[src/rtl/vip_video_stream_gen_pkg.sv]
`default_nettype none
// ============================================================================
//  Module      : vip_pkg
//  Description : Shared definitions for the VIP video stream generator:
//                test-pattern encodings, FSM state encoding, pixel width,
//                flat-pattern value and checker cell size.
//  Revision    : 1.0 - initial release
// ============================================================================
package vip_pkg;

    localparam int PIX_W = 8;

    typedef enum logic [1:0] {
        PAT_FRAME_RAMP = 2'd0,
        PAT_HRAMP      = 2'd1,
        PAT_CHECKER    = 2'd2,
        PAT_FLAT       = 2'd3
    } pattern_t;

    typedef enum logic [0:0] {
        ST_IDLE = 1'b0,
        ST_RUN  = 1'b1
    } gen_state_t;

    localparam logic [PIX_W-1:0] FLAT_VALUE   = 8'h80;
    localparam int               CHECKER_SIZE = 8;
    // Coordinate bit that toggles every CHECKER_SIZE pixels.
    localparam int               CHECKER_BIT  = $clog2(CHECKER_SIZE);

endpackage
`default_nettype wire

[src/rtl/vip_video_stream_gen_if.sv]
`default_nettype none
// ============================================================================
//  Module      : vip_video_stream_gen_if
//  Description : Video stream bundle produced by the generator and consumed
//                by the 3x3 matrix generator / VIP filters.
//  Signals     : per_frame_vsync, per_frame_href, per_frame_hsync,
//                per_img_Y[7:0], frame_done, busy
//  Modports    : master (generator side), slave (consumer side)
//  Revision    : 1.0 - initial release
// ============================================================================
interface vip_video_stream_gen_if;
    import vip_pkg::*;

    logic             per_frame_vsync;
    logic             per_frame_href;
    logic             per_frame_hsync;
    logic [PIX_W-1:0] per_img_Y;
    logic             frame_done;
    logic             busy;

    modport master (
        output per_frame_vsync,
        output per_frame_href,
        output per_frame_hsync,
        output per_img_Y,
        output frame_done,
        output busy
    );

    modport slave (
        input per_frame_vsync,
        input per_frame_href,
        input per_frame_hsync,
        input per_img_Y,
        input frame_done,
        input busy
    );
endinterface
`default_nettype wire

[src/rtl/vip_video_stream_gen_timing_counter.sv]
`default_nettype none
// ============================================================================
//  Module      : vip_timing_counter
//  Description : Horizontal/vertical raster counters with frame-end strobe
//                and combinational sync / active-window decode.
//  Ports       : clk, rst_n      - pixel clock, async active-low reset
//                advance         - 1: counters run, 0: counters held at 0
//                frame_end       - counters at last clock of the frame
//                hsync, vsync    - sync decode of current counter values
//                active          - counters inside the active window
//                x_lo            - low 8 bits of active-window x
//                checker_cell    - x[3] XOR y[3] of active-window coords
//  Revision    : 1.0 - initial release
// ============================================================================
module vip_timing_counter
    import vip_pkg::*;
#(
    parameter int IMG_HDISP = 1280,
    parameter int IMG_VDISP = 720,
    parameter int H_SYNC    = 40,
    parameter int H_BACK    = 220,
    parameter int H_FRONT   = 110,
    parameter int V_SYNC    = 5,
    parameter int V_BACK    = 20,
    parameter int V_FRONT   = 5
) (
    input  logic             clk,
    input  logic             rst_n,
    input  logic             advance,
    output logic             frame_end,
    output logic             hsync,
    output logic             vsync,
    output logic             active,
    output logic [PIX_W-1:0] x_lo,
    output logic             checker_cell
);

    localparam int H_TOTAL = H_SYNC + H_BACK + IMG_HDISP + H_FRONT;
    localparam int V_TOTAL = V_SYNC + V_BACK + IMG_VDISP + V_FRONT;
    localparam int H_W     = $clog2(H_TOTAL);
    localparam int V_W     = $clog2(V_TOTAL);
    // Decode compares run one bit wider so that window ends equal to the
    // total never overflow the counter width.
    localparam int H_W1    = H_W + 1;
    localparam int V_W1    = V_W + 1;

    localparam logic [H_W-1:0] H_LAST      = H_W'(H_TOTAL - 1);
    localparam logic [V_W-1:0] V_LAST      = V_W'(V_TOTAL - 1);
    localparam logic [H_W1-1:0] H_SYNC_END = H_W1'(H_SYNC);
    localparam logic [V_W1-1:0] V_SYNC_END = V_W1'(V_SYNC);
    localparam logic [H_W1-1:0] H_ACT_BEG  = H_W1'(H_SYNC + H_BACK);
    localparam logic [H_W1-1:0] H_ACT_END  = H_W1'(H_SYNC + H_BACK + IMG_HDISP);
    localparam logic [V_W1-1:0] V_ACT_BEG  = V_W1'(V_SYNC + V_BACK);
    localparam logic [V_W1-1:0] V_ACT_END  = V_W1'(V_SYNC + V_BACK + IMG_VDISP);

    logic [H_W-1:0]  r_h_cnt;
    logic [V_W-1:0]  r_v_cnt;
    logic [H_W1-1:0] w_h_ext;
    logic [V_W1-1:0] w_v_ext;

    always_ff @(posedge clk or negedge rst_n) begin
        if (!rst_n) begin
            r_h_cnt <= '0;
            r_v_cnt <= '0;
        end else if (!advance) begin
            r_h_cnt <= '0;
            r_v_cnt <= '0;
        end else if (r_h_cnt == H_LAST) begin
            r_h_cnt <= '0;
            r_v_cnt <= (r_v_cnt == V_LAST) ? '0 : r_v_cnt + 1'b1;
        end else begin
            r_h_cnt <= r_h_cnt + 1'b1;
        end
    end

    assign w_h_ext   = {1'b0, r_h_cnt};
    assign w_v_ext   = {1'b0, r_v_cnt};

    assign frame_end = (r_h_cnt == H_LAST) && (r_v_cnt == V_LAST);
    assign hsync     = (w_h_ext < H_SYNC_END);
    assign vsync     = (w_v_ext < V_SYNC_END);
    assign active    = (w_h_ext >= H_ACT_BEG) && (w_h_ext < H_ACT_END) &&
                       (w_v_ext >= V_ACT_BEG) && (w_v_ext < V_ACT_END);

    // Coordinates are only meaningful while active is high; outside the
    // window the subtraction simply wraps and is masked by the consumer.
    assign x_lo         = PIX_W'(w_h_ext - H_ACT_BEG);
    assign checker_cell = 1'((w_h_ext - H_ACT_BEG) >> CHECKER_BIT) ^
                          1'((w_v_ext - V_ACT_BEG) >> CHECKER_BIT);

endmodule
`default_nettype wire

[src/rtl/vip_video_stream_gen.sv]
`default_nettype none
// ============================================================================
//  Module      : vip_video_stream_gen
//  Description : Parameterised video stream transmitter producing
//                vsync/href/hsync and an 8-bit Y test pattern.
//  Ports       : clk         - pixel clock
//                rst_n       - asynchronous active-low reset
//                enable      - level; 1 = generate frames continuously
//                pattern_sel - 0 frame ramp, 1 h-ramp, 2 8x8 checker, 3 flat
//                vid         - video stream bundle (master modport)
//  Revision    : 1.0 - initial release
// ============================================================================
module vip_video_stream_gen
    import vip_pkg::*;
#(
    parameter int IMG_HDISP = 1280,
    parameter int IMG_VDISP = 720,
    parameter int H_SYNC    = 40,
    parameter int H_BACK    = 220,
    parameter int H_FRONT   = 110,
    parameter int V_SYNC    = 5,
    parameter int V_BACK    = 20,
    parameter int V_FRONT   = 5
) (
    input  logic                   clk,
    input  logic                   rst_n,
    input  logic                   enable,
    input  logic [1:0]             pattern_sel,
    vip_video_stream_gen_if.master vid
);

    gen_state_t       r_state;
    pattern_t         r_pattern;
    logic [PIX_W-1:0] r_pix_idx;

    logic             r_vsync;
    logic             r_hsync;
    logic             r_href;
    logic [PIX_W-1:0] r_y;
    logic             r_frame_done;
    logic             r_busy;

    logic             w_advance;
    logic             w_frame_end;
    logic             w_hsync;
    logic             w_vsync;
    logic             w_active;
    logic [PIX_W-1:0] w_x_lo;
    logic             w_checker_cell;
    logic [PIX_W-1:0] w_pixel;

    assign w_advance = (r_state == ST_RUN);

    vip_timing_counter #(
        .IMG_HDISP (IMG_HDISP),
        .IMG_VDISP (IMG_VDISP),
        .H_SYNC    (H_SYNC),
        .H_BACK    (H_BACK),
        .H_FRONT   (H_FRONT),
        .V_SYNC    (V_SYNC),
        .V_BACK    (V_BACK),
        .V_FRONT   (V_FRONT)
    ) u_timing (
        .clk          (clk),
        .rst_n        (rst_n),
        .advance      (w_advance),
        .frame_end    (w_frame_end),
        .hsync        (w_hsync),
        .vsync        (w_vsync),
        .active       (w_active),
        .x_lo         (w_x_lo),
        .checker_cell (w_checker_cell)
    );

    // Pattern value for the current counter position. The frame ramp uses a
    // running count of active pixels, which equals y*IMG_HDISP + x modulo 256
    // because the window is scanned in raster order.
    always_comb begin
        w_pixel = '0;
        if (w_active) begin
            case (r_pattern)
                PAT_FRAME_RAMP: w_pixel = r_pix_idx;
                PAT_HRAMP:      w_pixel = w_x_lo;
                PAT_CHECKER:    w_pixel = w_checker_cell ? 8'hFF : 8'h00;
                PAT_FLAT:       w_pixel = FLAT_VALUE;
                default:        w_pixel = '0;
            endcase
        end
    end

    // FSM plus output registers. Outputs lag the counters by one clock, so
    // the frame_done pulse lines up with the last frame clock on the outputs.
    always_ff @(posedge clk or negedge rst_n) begin
        if (!rst_n) begin
            r_state      <= ST_IDLE;
            r_pattern    <= PAT_FRAME_RAMP;
            r_pix_idx    <= '0;
            r_vsync      <= 1'b0;
            r_hsync      <= 1'b0;
            r_href       <= 1'b0;
            r_y          <= '0;
            r_frame_done <= 1'b0;
            r_busy       <= 1'b0;
        end else begin
            r_vsync      <= 1'b0;
            r_hsync      <= 1'b0;
            r_href       <= 1'b0;
            r_y          <= '0;
            r_frame_done <= 1'b0;
            r_busy       <= (r_state == ST_RUN);

            case (r_state)
                ST_IDLE: begin
                    r_pix_idx <= '0;
                    if (enable) begin
                        r_state   <= ST_RUN;
                        r_pattern <= pattern_t'(pattern_sel);
                    end
                end
                ST_RUN: begin
                    r_vsync <= w_vsync;
                    r_hsync <= w_hsync;
                    r_href  <= w_active;
                    r_y     <= w_pixel;
                    if (w_frame_end) begin
                        // Frame boundary: the only point where the pattern
                        // may change or the generator may stop.
                        r_frame_done <= 1'b1;
                        r_pix_idx    <= '0;
                        if (enable) begin
                            r_pattern <= pattern_t'(pattern_sel);
                        end else begin
                            r_state   <= ST_IDLE;
                        end
                    end else if (w_active) begin
                        r_pix_idx <= r_pix_idx + 1'b1;
                    end
                end
                default: r_state <= ST_IDLE;
            endcase
        end
    end

    assign vid.per_frame_vsync = r_vsync;
    assign vid.per_frame_href  = r_href;
    assign vid.per_frame_hsync = r_hsync;
    assign vid.per_img_Y       = r_y;
    assign vid.frame_done      = r_frame_done;
    assign vid.busy            = r_busy;

endmodule
`default_nettype wire

[src/flat_wrapper.sv]
// flat-port wrapper written by rule: the top's interface ports become plain ports
module vip_video_stream_gen_flat import vip_pkg::*;
#(
    parameter int IMG_HDISP = 1280,
    parameter int IMG_VDISP = 720,
    parameter int H_SYNC    = 40,
    parameter int H_BACK    = 220,
    parameter int H_FRONT   = 110,
    parameter int V_SYNC    = 5,
    parameter int V_BACK    = 20,
    parameter int V_FRONT   = 5
)
  (clk, rst_n, enable, pattern_sel, vid_per_frame_vsync, vid_per_frame_href, vid_per_frame_hsync, vid_per_img_Y, vid_frame_done, vid_busy);
  vip_video_stream_gen_if vid_i ();
  input  logic clk;
  input  logic rst_n;
  input  logic enable;
  input  logic [1:0] pattern_sel;
  output wire logic [$bits(vid_i.per_frame_vsync)-1:0] vid_per_frame_vsync;
  output wire logic [$bits(vid_i.per_frame_href)-1:0] vid_per_frame_href;
  output wire logic [$bits(vid_i.per_frame_hsync)-1:0] vid_per_frame_hsync;
  output wire logic [$bits(vid_i.per_img_Y)-1:0] vid_per_img_Y;
  output wire logic [$bits(vid_i.frame_done)-1:0] vid_frame_done;
  output wire logic [$bits(vid_i.busy)-1:0] vid_busy;
  assign vid_per_frame_vsync = vid_i.per_frame_vsync;
  assign vid_per_frame_href = vid_i.per_frame_href;
  assign vid_per_frame_hsync = vid_i.per_frame_hsync;
  assign vid_per_img_Y = vid_i.per_img_Y;
  assign vid_frame_done = vid_i.frame_done;
  assign vid_busy = vid_i.busy;
  vip_video_stream_gen #(.IMG_HDISP(IMG_HDISP), .IMG_VDISP(IMG_VDISP), .H_SYNC(H_SYNC), .H_BACK(H_BACK), .H_FRONT(H_FRONT), .V_SYNC(V_SYNC), .V_BACK(V_BACK), .V_FRONT(V_FRONT)) u_core (.clk(clk), .rst_n(rst_n), .enable(enable), .pattern_sel(pattern_sel), .vid(vid_i));
endmodule
[config.mk]
export PLATFORM = ihp-sg13g2
export DESIGN_NAME = vip_video_stream_gen_flat
export DESIGN_NICKNAME = d
export VERILOG_FILES = /design/src/rtl/vip_video_stream_gen_pkg.sv /design/src/rtl/vip_video_stream_gen_if.sv /design/src/rtl/vip_video_stream_gen_timing_counter.sv /design/src/rtl/vip_video_stream_gen.sv /design/src/flat_wrapper.sv
export SDC_FILE = /design/constraint.sdc
export NUM_CORES = 1
export LEC_CHECK = 0
export ABC_AREA = 1
export ABC_CLOCK_PERIOD_IN_PS = 1100
export BUFFER_PORTS_ARGS = -buffer_cell sg13g2_buf_2
export CAP_MARGIN = 20
export CORE_MARGIN = 22
export CORE_UTILIZATION = 53
export DETAILED_ROUTE_END_ITERATION = 10
export GPL_ROUTABILITY_DRIVEN = 0
export MAX_ROUTING_LAYER = Metal4
export PLACE_DENSITY = 0.77
export SLEW_MARGIN = 20
export SYNTH_ARGS = -nofsm -noshare
export SYNTH_HDL_FRONTEND = slang
export SYNTH_SLANG_ARGS = --single-unit
[constraint.sdc]
create_clock -name clk -period 1.1 [get_ports clk]
set_clock_uncertainty 0.1 [all_clocks]
set_input_delay 0.11 -clock clk [delete_from_list [all_inputs] [get_ports clk]]
set_output_delay 0.11 -clock clk [all_outputs]
set_load 0.03 [all_outputs]
### Word level (Yosys, flattened, before mapping)

Index checks and enable logic that the tools add are counted.

* magnitude comparators: 6
* reduce and logical (&&, ||, !) cells: 5
* bitwise operators: 2
* eq/ne operators: 8
* multiplexer cells: 23
* $add $sub $neg: 5

Operators by type and width (number)
* 2-to-1 mux 8 bit: 5
* case mux 8 bit (4 select lines): 1
* 2-to-1 mux 10 bit: 3
* 2-to-1 mux 11 bit: 2
* case mux 8 bit (2 select lines): 1
* adder 11 x 1 -> 11 bit (second input constant): 1
* == test 11 bit (second input constant): 1
* >= comparator 11 x 9 -> 1 bit (second input constant): 1
* < comparator 11 bit (second input constant): 1
* < comparator 11 x 6 -> 1 bit (second input constant): 1
* adder 10 x 1 -> 10 bit (second input constant): 1
* == test 10 bit (second input constant): 1
* >= comparator 10 x 5 -> 1 bit (second input constant): 1
* < comparator 10 bit (second input constant): 1
* < comparator 10 x 3 -> 1 bit (second input constant): 1
* adder 8 x 1 -> 8 bit (second input constant): 1
* subtractor 8 x 3 -> 8 bit (second input constant): 1
* 2-to-1 mux 1 bit: 7
* == test 2 bit (second input constant): 2
* logical AND 1 bit: 4
* 2-to-1 mux 2 bit: 2
* inequality test 2 bit (second input constant): 2
* case mux 2 bit (2 select lines): 1
* subtractor 4 bit (second input constant): 1
* 6 further kinds: 6

* register bits: 45
* output and inout port bits: 13
* word-level logic and storage cells: 60

### Depth between registers and ports, before layout

Gate-level depths: netlist of the first run.

* depth in word-level cells: 7
* gate-level depth with buffers: 11
* mapped depth without buffers: 10

### By module

From an unflattened synthesis of the first run, not the netlist that was laid out.

* cell total of the unflattened synthesis: 263
* area total of the unflattened synthesis: 4095.0 um^2

By module, submodules not included
* vip_timing_counter: area each 2324.2 um^2, cells an instance 173, times used 1
* vip_video_stream_gen: area each 1770.8 um^2, cells an instance 90, times used 1

### Worst setup path before layout of the first run

Ideal clock, no wire load.

* path type: register to register
* start point: register u_core.u_timing.r_h_cnt[2]
* end point: register u_core.r_y[7] (netlist: u_core.vid.per_img_Y[7])
* path slack: -0.082 ns
* period minus slack after synthesis: 1.182 ns
* library setup time: 0.124 ns
* cell stages (with the launch flop): 11
* data required time: 0.876 ns
* arrival: 0.958 ns
* cells stage by stage: dfrbpq_1 nor2_2 nand2_2 nor2_2 nand2_2 nor2_2 nor2_2 nor2_2 nand3_1 buf_4 a21oi_2

* word-level cells in the longest chain between the ends: 6
* elaborated cells on any way between the ends: 11

RTL lines
* start, declared: RTL line vip_video_stream_gen_timing_counter.sv:56 `logic [H_W-1:0] r_h_cnt;`
* start signal, assigned: RTL line vip_video_stream_gen_timing_counter.sv:72 `r_h_cnt <= r_h_cnt + 1'b1;`
* subtractor 8 x 3 -> 8 bit, or another cell as far along: RTL line vip_video_stream_gen_timing_counter.sv:88 `assign checker_cell = 1'((w_h_ext - H_ACT_BEG) >> CHECKER_BIT) ^`
* XOR 1 bit or logical AND 1 bit (tied branches): RTL line vip_video_stream_gen_timing_counter.sv:88, vip_video_stream_gen_timing_counter.sv:82
* 2-to-1 mux 8 bit or logical AND 1 bit (tied branches): RTL line vip_video_stream_gen.sv:84, vip_video_stream_gen_timing_counter.sv:82
* case mux 8 bit (4 select lines) or logical AND 1 bit (tied branches): RTL line vip_video_stream_gen.sv:81, vip_video_stream_gen_timing_counter.sv:83
* 2-to-1 mux 8 bit *: RTL line vip_video_stream_gen.sv:80 `if (w_active) begin`
* 2-to-1 mux 8 bit *: RTL line vip_video_stream_gen.sv:112 `case (r_state)`
* end signal, assigned: RTL line vip_video_stream_gen.sv:124 `r_y <= w_pixel;`
* end, declared: RTL line vip_video_stream_gen.sv:39 `logic [PIX_W-1:0] r_y;`

Every way passes the cells marked *; elsewhere a longest branch is shown, timed or not.
A chain may end at the register's enable or synchronous reset.

### Worst setup path after layout of the first run

* start point: register u_core.u_timing.r_v_cnt[1]
* end point: register u_core.r_y[6] (netlist: u_core.vid.per_img_Y[6])

* word-level cells in the longest chain between the ends: 6
* elaborated cells on any way between the ends: 10

RTL lines
* start, declared: RTL line vip_video_stream_gen_timing_counter.sv:57 `logic [V_W-1:0] r_v_cnt;`
* start signal, assigned: RTL line vip_video_stream_gen_timing_counter.sv:70 `r_v_cnt <= (r_v_cnt == V_LAST) ? '0 : r_v_cnt + 1'b1;`
* subtractor 4 bit: RTL line vip_video_stream_gen_timing_counter.sv:89 `1'((w_v_ext - V_ACT_BEG) >> CHECKER_BIT);`
* XOR 1 bit: RTL line vip_video_stream_gen_timing_counter.sv:88
* 2-to-1 mux 8 bit: RTL line vip_video_stream_gen.sv:84 `PAT_CHECKER: w_pixel = w_checker_cell ? 8'hFF : 8'h00;`
* case mux 8 bit (4 select lines): RTL line vip_video_stream_gen.sv:81 `case (r_pattern)`
* 2-to-1 mux 8 bit *: RTL line vip_video_stream_gen.sv:80
* 2-to-1 mux 8 bit *: RTL line vip_video_stream_gen.sv:112

Marks and branches as above.

==> summary.txt, run 1 <==
Setup path
  • CP Launch Type: flop
  • Nature of the critical path endpoint: flop
  • Crit path kind: reg -> reg
  • CP required: 1.10 ns
  • Cell family contributing the most delay on the critical path: simple AND/OR/NAND/NOR gates
  • Critical Path Slowest Stage Cell: dfrbpq_2
  • CP max stage delay: 0.19 ns
  • Arrival @ worst endpoint: 1.28 ns
  • Critical Path Most Common Cell: nand2_2
  • Crit-path cells: nor2_2 -> nand2_2 -> nand2_2 -> nand2_2 -> nand2_2 -> nand3_1 -> nor2_2 -> nand3_1 -> buf_8 -> a21oi_2
  • Crit Path Max Fanout: 8
  • Buffer and inverter count on the worst path: 1

Job
  • Max Cap Violations: 0

Power
  • Switch share: 0.141
  • P_sw: 0.412 mW
  • Internal power: 2.51 mW
  • Leakage: 159 nW
  • Peak supply drop: 6.82 mV
  • Sequential Power Share: 0.746
  • Combinational share of power: 0.023
  • PwrDens: 491 nW/um^2
  • Clock power share: 0.232

Synthesis
  • Largest family of logic cells by synthesized area: simple AND/OR/NAND/NOR gates
  • Synth Net Count: 282
  • Leading area contributor after synthesis: dfrbpq_1
  • Seq cells post-synth: 45
  • Top cells by area, synth: dfrbpq_1, nand2_1, inv_1
  • Cell with the most instances after synthesis: dfrbpq_1
  • Compound-Gate Fraction of Synth Area: 0.0923
  • Mux cell area share after synthesis: 0
  • Simple-gate share of the synthesized area: 0.290
  • Syn Area/Cell: 15.4 um^2
  • Netlist cell types: 24
  • Seq/Total Area, Yosys: 0.517
  • Post-Syn Area: 4260 um^2
  • Synth top area share: 0.517
  • Xor and xnor area share after synthesis: 0.0375
  • Synth warnings: 1
  • Gate Count Post-Synth: 277
  • Most frequent cells after synthesis: dfrbpq_1, nand2_1, inv_1
  • Top_reg_cell synth: dfrbpq_1

Place
  • PortBufs: 17
  • Place WS: -0.159 ns
  • Area after DPL: 5130 um^2
  • Inst Count DP: 380
  • Dpl hpwl: 6080 um

Die
  • TAP cells: 0
  • Ports: 18
  • Starting density of the core: 0.549
  • Die Area: 17900 um^2
  • Row cnt: 23
  • Core ar.: 7760 um^2
  • Die Span Y: 134 um
  • Die X: 134 um

STA
  • Tcrit/Tclk final: 1.16
  • Setup violations, final: 36
  • Final-report hold violation count: 0
  • Final worst slack: -0.175 ns
  • Least-Margin Pin Slew: 0.275 ns
  • Rel. slew slack: 0.890
  • Tmin final: 1.27 ns
  • Fmax: 784 MHz
  • Final setup TNS: -3.94 ns
  • Pins over their fanout limit: 0
  • RSZ-0062 raised after global routing: yes
  • Max Slew Vio Count: 0

Routing
  • Final ANT Viol Nets: 0
  • Drt pass-1 iters: 4
  • Drc violations: 0
  • Routed vias: 2496
  • Metal2 WL: 5080 um
  • Iter 0 DRT Violations: 178
  • DR vias/cell: 5.74
  • Total Wirelength: 9400 um
  • Metal4 WL post-DR: 726 um
  • Wirelength per Cell: 21.6 um
  • Metal3 WL: 3600 um

CTS
  • CTS clk-pin slew, worst paths: 0.05 ns
  • Clock Tree Root: buf_4
  • Clock sinks: 45
  • CTS H-Tree Depth: 3
  • TritonCTS Buffers: 9
  • CTS tree: done
  • Clk Latency, worst-skew pair: 0.23 ns
  • Longest Clk Path Bufs: 2

Finish
  • Ratio of cells with drive above 1 in the final layout: 0.336
  • Final-layout fill cell count: 314
  • Area Overhead vs Synth: 39.9%
  • Final Net Count: 439
  • Finished Layout Cells: 435
  • Diodes inserted: 0
  • Final instance area: 5960 um^2
  • Util after Layout: 0.768

Global routing
  • Vias in the first global route: 2383
  • GRT Util Overall: 0.0974
  • First-pass GRT wire length: 14000 um
  • Largest net degree at the start of global routing: 9
  • Initial antenna violation count: 0
  • Grt ovf: 0

Outcome
  • Status: complete, but fails checks
  • Failing checks: setup timing

Worst hold path
  • Worst min path class: in -> async
worst reg2reg max path, stage delays in order (launching register included):
cell and delay (ns):
dfrbpq_2 0.19, nor2_2 0.07, nand2_2 0.09, nand2_2 0.06
nand2_2 0.06, nand2_2 0.04, nand3_1 0.10, nor2_2 0.09
nand3_1 0.15, buf_8 0.13, a21oi_2 0.06
placed cells by master (no fill, tap or decap), types with 5 or more instances in the layout:
cell type / netlist / routed
a22oi_1: 8 / 8
nand2_2: 8 / 24
nor3_2: 1 / 11
nor2_2: 7 / 14
xnor2_1: 8 / 8
o21ai_1: 10 / 10
a21oi_1: 11 / 7
nand4_1: 11 / 11
buf_4: 2 / 13
nor2_1: 20 / 13
buf_1: 2 / 99
nor2b_1: 6 / 5
nand2_1: 42 / 26
a21oi_2: 8 / 12
inv_1: 35 / 29
buf_8: 0 / 8
dfrbpq_2: 0 / 12
dfrbpq_1: 45 / 33
nand3_1: 21 / 21
buf_2: 3 / 39
inv_2: 1 / 8
nor3_1: 17 / 7
layout make-up:
cell class | instances | area (um^2) | share of cell area
Clock buffer | 9 | 131 | 0.0219
Clock inverter | 3 | 16.3 | 0.00274
Inverter | 36 | 229 | 0.0383
Multi-Input combinational cell | 189 | 1990 | 0.334
Sequential cell | 45 | 2230 | 0.373
Timing Repair Buffer | 153 | 1370 | 0.229
path summary, 6_finish.rpt:
path	startpoint	end	slack (ns)	cells after the start
max in group asynchronous	rst_n	u_core.vid.busy	0.57	2
min	rst_n	u_core.u_timing.r_v_cnt[3]	0.03	1
max reg2reg	u_core.u_timing.r_v_cnt[1]	u_core.vid.per_img_Y[6]	-0.17	10
min reg2reg	u_core.u_timing.r_h_cnt[0]	u_core.u_timing.r_h_cnt[0]	0.19	1
min in group clk	u_core.u_timing.r_h_cnt[0]	u_core.u_timing.r_h_cnt[0]	0.19	1
max	u_core.u_timing.r_v_cnt[1]	u_core.vid.per_img_Y[6]	-0.17	10
kinds of logic after synthesis:
group / after synthesis
AO/OA/AOI/OAI: 37
XOR/XNOR: 11
buffers and inverters: 43
flip-flops: 45
AND/OR/NAND/NOR: 141
stage by stage:
step                hold slack [ns]  power (mW)
global route                 0.0322        3.00
floorplan                    0.0911        2.23
global placement              0.186        2.27
finish                       0.0297        2.93
detailed placement            0.184        2.27
CTS                          0.0342        2.93
power by group through the flow:
stage | logic [mW] | registers, mW | clock network, mW
global placement | 0.0584 | 2.21 | 0
detailed placement | 0.0594 | 2.21 | 0
CTS | 0.0663 | 2.18 | 0.679
global route | 0.0724 | 2.18 | 0.747
finish | 0.0661 | 2.18 | 0.678
floorplan | 0.0184 | 2.21 | 0
per-layer routing:
metal,share of wire,up-vias,GRT usage
Metal1,-,1271,-
Metal2,0.54,1113,0.188
Metal3,0.38,112,0.100
Metal4,0.077,0,0.00266
Metal5,0,-,-
registers in the layout, indices dropped and copies added, names as in the netlist:
| register | flops |
|---|---|
| u_core.vid.per_frame_href | 1 |
| u_core.vid.per_img_Y | 8 |
| u_core.u_timing.r_h_cnt | 11 |
| u_core.vid.per_frame_hsync | 1 |
| u_core.u_timing.r_v_cnt | 10 |
| u_core.r_pix_idx | 8 |
| u_core.vid.per_frame_vsync | 1 |
| u_core.vid.frame_done | 1 |
| u_core.vid.busy | 1 |
| u_core.r_pattern | 2 |
| u_core.r_state | 1 |
repair_timing:
item / CTS / global route
gates cloned: 0 / 0
pin swaps: 12 / 19
endpoints found under the setup margin: 34 / 38
hold buffers: 3 / 0
endpoints found under the hold margin: 3 / 0
resized for setup: 27 / 54
setup buffers: 30 / 14
Power figures use the tool's default switching activity.
==> run 2: changes to the inputs <==
MAX_ROUTING_LAYER = not set   (was Metal4)
==> run 2 against run 1 <==
Against the previous run:
- the flow still finishes with violations (setup timing)
- core utilization is 0.35 points lower
- maximum frequency is 0.47% lower
- sequential share of layout area is 0.14 points higher
- total power is 0.11% higher
- cell area is 0.46% lower
- largest cell class unchanged
- largest power group unchanged
==> summary.txt, run 2 (synthesis gave the netlist of run 1 again) <==
STA
  • Final worst slack: -0.181 ns
  • RSZ-0062 raised after global routing: yes
  • Min Hold Slack: 0.0347 ns
  • Setup violations, final: 35
  • Pins over their fanout limit: 0
  • Final-report hold violation count: 0
  • Final setup TNS: -3.91 ns
  • Tmin final: 1.28 ns
  • Tcrit/Tclk final: 1.16
  • Rel. slew slack: 0.888
  • Fmax: 781 MHz
  • Max Slew Vio Count: 0
  • Least-Margin Pin Slew: 0.280 ns

CTS
  • CTS H-Tree Depth: 3
  • Longest Clk Path Bufs: 2
  • Clk Latency, worst-skew pair: 0.23 ns
  • Clock sinks: 45
  • CTS clk-pin slew, worst paths: 0.05 ns
  • Clock Tree Root: buf_4
  • CTS tree: done
  • TritonCTS Buffers: 9

Power
  • Peak supply drop: 6.97 mV
  • P_sw: 0.416 mW
  • Sequential Power Share: 0.745
  • Leakage: 159 nW
  • Internal power: 2.51 mW
  • Clock power share: 0.233
  • Switch share: 0.142
  • PwrDens: 494 nW/um^2
  • Combinational share of power: 0.023

Routing
  • DR vias/cell: 5.66
  • Final ANT Viol Nets: 0
  • Metal3 WL: 3590 um
  • Total Wirelength: 9150 um
  • Drt pass-1 iters: 4
  • Wirelength per Cell: 21.0 um
  • Metal4 WL post-DR: 499 um
  • Metal2 WL: 5060 um
  • Drc violations: 0
  • Iter 0 DRT Violations: 157
  • Routed vias: 2467

Global routing
  • GRT Util Overall: 0.0698
  • First-pass GRT wire length: 14000 um
  • Vias in the first global route: 2373
  • Largest net degree at the start of global routing: 9
  • Grt ovf: 0
  • Initial antenna violation count: 0

Finish
  • Util after Layout: 0.765
  • Final-layout fill cell count: 319
  • Final Net Count: 440
  • Reg area: 2220 um^2
  • Max reg flops: 11
  • Commonest non-fill, non-tap cell in the layout: buf_1
  • Ratio of cells with drive above 1 in the final layout: 0.319
  • Diodes inserted: 0
  • Largest Register: u_core.u_timing.r_h_cnt
  • Largest regs: u_core.u_timing.r_h_cnt: 11 flops, u_core.u_timing.r_v_cnt: 10 flops
  • Final instance area: 5930 um^2
  • Area Overhead vs Synth: 39.3%
  • Area taken by multi-input logic gates: 1970 um^2
  • Most frequent cells in the layout: buf_1, buf_2, dfrbpq_1

Worst hold path
  • Worst min path class: in -> async

Setup path
  • CP required: 1.10 ns
  • Crit Path Max Fanout: 8
  • Crit path kind: reg -> reg
  • Arrival @ worst endpoint: 1.28 ns
  • R2R setup slack: -0.18 ns
  • CP Launch Type: flop
  • Nature of the critical path endpoint: flop

Outcome
  • Failing checks: setup timing
  • Status: complete, but fails checks

Die
  • Ports: 18
  • Core ar.: 7760 um^2
  • Starting density of the core: 0.549
  • Die Span Y: 134 um
  • Die Area: 17900 um^2
  • Die X: 134 um
  • TAP cells: 0
  • Row cnt: 23

Place
  • Place WS: -0.159 ns
  • PortBufs: 17
  • Area after DPL: 5130 um^2
  • Dpl hpwl: 6080 um

Job
  • Max Cap Violations: 0
run 2: per-stage QoR:
step | power [mW] | std cells
after floorplan | 2.23 | 277
after global placement | 2.27 | 380
after detailed placement | 2.27 | 380
after CTS | 2.93 | 424
after global routing | 3.00 | 436
final | 2.93 | 436
run 2: area by class of cell:
class | instances | area share
clock buffers | 9 | 0.0220
repair buffers | 154 | 0.231
clock inverters | 3 | 0.00275
inverters | 36 | 0.0364
multi-input cells | 189 | 0.333
flip-flops and latches | 45 | 0.375
run 2: worst max-delay path: stages (launching register included):
cell and delay, ns:
dfrbpq_2 0.21, nor2_2 0.04, nand2_2 0.05, nand3_1 0.11, nand2_1 0.09, nand3_1 0.13
nor2_2 0.09, nand3_1 0.15, buf_8 0.13, a21oi_2 0.05
run 2: metal layers:
| metal | up-vias | part of all wire | track usage |
|---|---|---|---|
| Metal1 | 1275 | - | - |
| Metal2 | 1100 | 0.55 | 0.188 |
| Metal3 | 92 | 0.39 | 0.100 |
| Metal4 | 0 | 0.055 | 0.00266 |
| Metal5 | - | 0 | 0 |
run 2: what timing repair did:
action	CTS	global route
setup endpoints to repair	34	38
pin swaps	12	16
gates resized for setup	27	45
endpoints found under the hold margin	3	0
setup buffers	30	16
hold buffers	3	0
run 2: power by group through the flow:
stage               clock network (mW)  logic (mW)  registers, mW
finish                           0.682      0.0659           2.18
global route                     0.752      0.0720           2.18
CTS                              0.679      0.0663           2.18
detailed placement                   0      0.0594           2.21
global placement                     0      0.0584           2.21
floorplan                            0      0.0184           2.21
run 2: final timing paths:
path                                                   end  cells past startpoint                  startpoint
worst min-delay path                        u_core.r_state                      1                       rst_n
max in group asynchronous       u_core.u_timing.r_v_cnt[5]                      2                       rst_n
worst max-delay path               u_core.vid.per_img_Y[6]                      9  u_core.u_timing.r_v_cnt[0]
min in group clk                u_core.u_timing.r_h_cnt[0]                      1  u_core.u_timing.r_h_cnt[0]
worst min register to register  u_core.u_timing.r_h_cnt[0]                      1  u_core.u_timing.r_h_cnt[0]
worst max register to register     u_core.vid.per_img_Y[6]                      9  u_core.u_timing.r_v_cnt[0]
==> run 3: changes to the inputs <==
CORE_MARGIN = not set   (was 22)
CTS_CLUSTER_DIAMETER = 200   (was not set)
HOLD_SLACK_MARGIN = 0.05   (was not set)
==> run 3 against run 2 <==
Against the previous run:
- highest routed layer is now Metal5
- largest cell class unchanged
- via count up 0.20%
- the run still ends with setup timing unresolved
- clock-buffer cell count unchanged
- sequential share of layout area grew 0.23 points
- first-iteration DRC count up 38%
==> summary.txt, run 3 (synthesis gave the netlist of run 1 again) <==
STA
  • Setup violations, final: 33
  • Tcrit/Tclk final: 1.17
  • Rel. slew slack: 0.889
  • Fmax: 777 MHz
  • RSZ-0062 raised after global routing: yes
  • Tmin final: 1.29 ns
  • Final worst slack: -0.187 ns
  • Final-report hold violation count: 0
  • Pins over their fanout limit: 0
  • Min Hold Slack: 0.116 ns
  • Max Slew Vio Count: 0
  • Least-Margin Pin Slew: 0.277 ns

CTS
  • Clock sinks: 45
  • Longest Clk Path Bufs: 2
  • CTS tree: done
  • CTS H-Tree Depth: 3
  • Clk Latency, worst-skew pair: 0.23 ns
  • Clock Tree Root: buf_4
  • CTS clk-pin slew, worst paths: 0.05 ns
  • TritonCTS Buffers: 9

Place
  • PortBufs: 17
  • Area after DPL: 5180 um^2
  • Dpl hpwl: 6050 um

Finish
  • Final Net Count: 440
  • Most frequent cells in the layout: buf_1, dfrbpq_1, nand2_1
  • Largest regs: u_core.u_timing.r_h_cnt: 11 flops, u_core.u_timing.r_v_cnt: 10 flops
  • Ratio of cells with drive above 1 in the final layout: 0.275
  • Area Overhead vs Synth: 38.2%
  • Max reg flops: 11
  • Diodes inserted: 0
  • Commonest non-fill, non-tap cell in the layout: buf_1
  • Largest Register: u_core.u_timing.r_h_cnt
  • Final instance area: 5890 um^2

Power
  • Combinational share of power: 0.022
  • Clock power share: 0.226
  • Internal power: 2.51 mW
  • Switch share: 0.135
  • Leakage: 162 nW
  • Sequential Power Share: 0.752
  • P_sw: 0.392 mW
  • PwrDens: 493 nW/um^2
  • Peak supply drop: 5.15 mV

Job
  • Max Cap Violations: 0

Die
  • TAP cells: 0
  • Die Span Y: 125 um
  • Ports: 18
  • Starting density of the core: 0.549
  • Die X: 125 um
  • Core ar.: 7760 um^2
  • Row cnt: 23
  • Die Area: 15500 um^2

Worst hold path
  • Worst min path class: in -> async

Setup path
  • Crit Path Max Fanout: 6
  • R2R setup slack: -0.19 ns
  • CP Launch Type: flop
  • Nature of the critical path endpoint: flop
  • Arrival @ worst endpoint: 1.30 ns
  • CP required: 1.11 ns
  • Crit path kind: reg -> reg

Routing
  • Drc violations: 0
  • Drt pass-1 iters: 4
  • DR vias/cell: 5.67
  • Wirelength per Cell: 20.6 um
  • Iter 0 DRT Violations: 217
  • Total Wirelength: 8970 um
  • Final ANT Viol Nets: 0
  • Routed vias: 2472

Global routing
  • First-pass GRT wire length: 14000 um
  • Initial antenna violation count: 0
  • Vias in the first global route: 2330
  • Largest net degree at the start of global routing: 9
  • GRT Util Overall: 0.0802
  • Grt ovf: 0

Outcome
  • Status: complete, but fails checks
  • Failing checks: setup timing
-- run 3: layout make-up --
type | instances | area, um^2
multi-input cells | 189 | 1920
clock buffers | 9 | 131
clock inverters | 3 | 16.3
fillers | 323 | 1870
inverters | 36 | 232
repair buffers | 154 | 1370
flip-flops and latches | 45 | 2220
-- run 3: worst max-delay path: stages, from the launching register on --
cell and delay [ns]:
dfrbpq_1 0.20, buf_2 0.09, nand2_2 0.06, nor4_2 0.15, nand2_1 0.09, nand2_1 0.06, nand2_2 0.13, nor2_2 0.14
buf_1 0.11, o21ai_1 0.05
-- run 3: repair_timing --
action,in CTS,in global routing
hold buffers,3,0
gates cloned,0,0
setup buffers,21,15
endpoints found under the setup margin,34,38
gates resized for setup,30,30
pin swaps,11,17
hold endpoints to repair,3,0
-- run 3: path summary, 6_finish.rpt --
path                                            start                         end  cells past startpoint
hold / removal                                  rst_n  u_core.u_timing.r_h_cnt[6]                      2
hold reg to reg                   u_core.r_pix_idx[4]         u_core.r_pix_idx[4]                      2
setup / recovery           u_core.u_timing.r_v_cnt[2]         u_core.r_pattern[0]                      9
setup reg to reg           u_core.u_timing.r_v_cnt[2]         u_core.r_pattern[0]                      9
min in group clk                  u_core.r_pix_idx[4]         u_core.r_pix_idx[4]                      2
max in group asynchronous                       rst_n         u_core.r_pix_idx[1]                      2
-- run 3: power by group through the flow --
stage	Sequential (mW)	Combinational, mW	Clock (mW)
floorplan	2.21	0.0184	0
global placement	2.21	0.0564	0
detailed placement	2.21	0.0579	0
CTS	2.18	0.0644	0.679
global route	2.18	0.0722	0.742
finish	2.18	0.0652	0.656
-- run 3: through the flow --
step | TNS, ns | setup slack, ns | total power [mW] | instances | utilization
6_report | -3.45 | -0.187 | 2.90 | 436 | 0.759
5_1_grt | -6.56 | -0.285 | 2.99 | 436 | 0.759
4_1_cts | -1.95 | -0.101 | 2.92 | 424 | 0.726
3_5_place_dp | -3.10 | -0.140 | 2.26 | 390 | 0.667
3_3_place_gp | -2.29 | -0.123 | 2.26 | 390 | 0.667
2_1_floorplan | -0.513 | -0.0596 | 2.23 | 277 | -
-- run 3: per-layer routing --
layer | wire [um] | global-route usage | vias up | part of all wire
Metal1 | - | - | 1268 | -
Metal2 | 4870 | 0.226 | 1097 | 0.54
Metal3 | 3420 | 0.110 | 104 | 0.38
Metal4 | 658 | 0 | 3 | 0.073
Metal5 | 23 | 0 | - | 0.0026
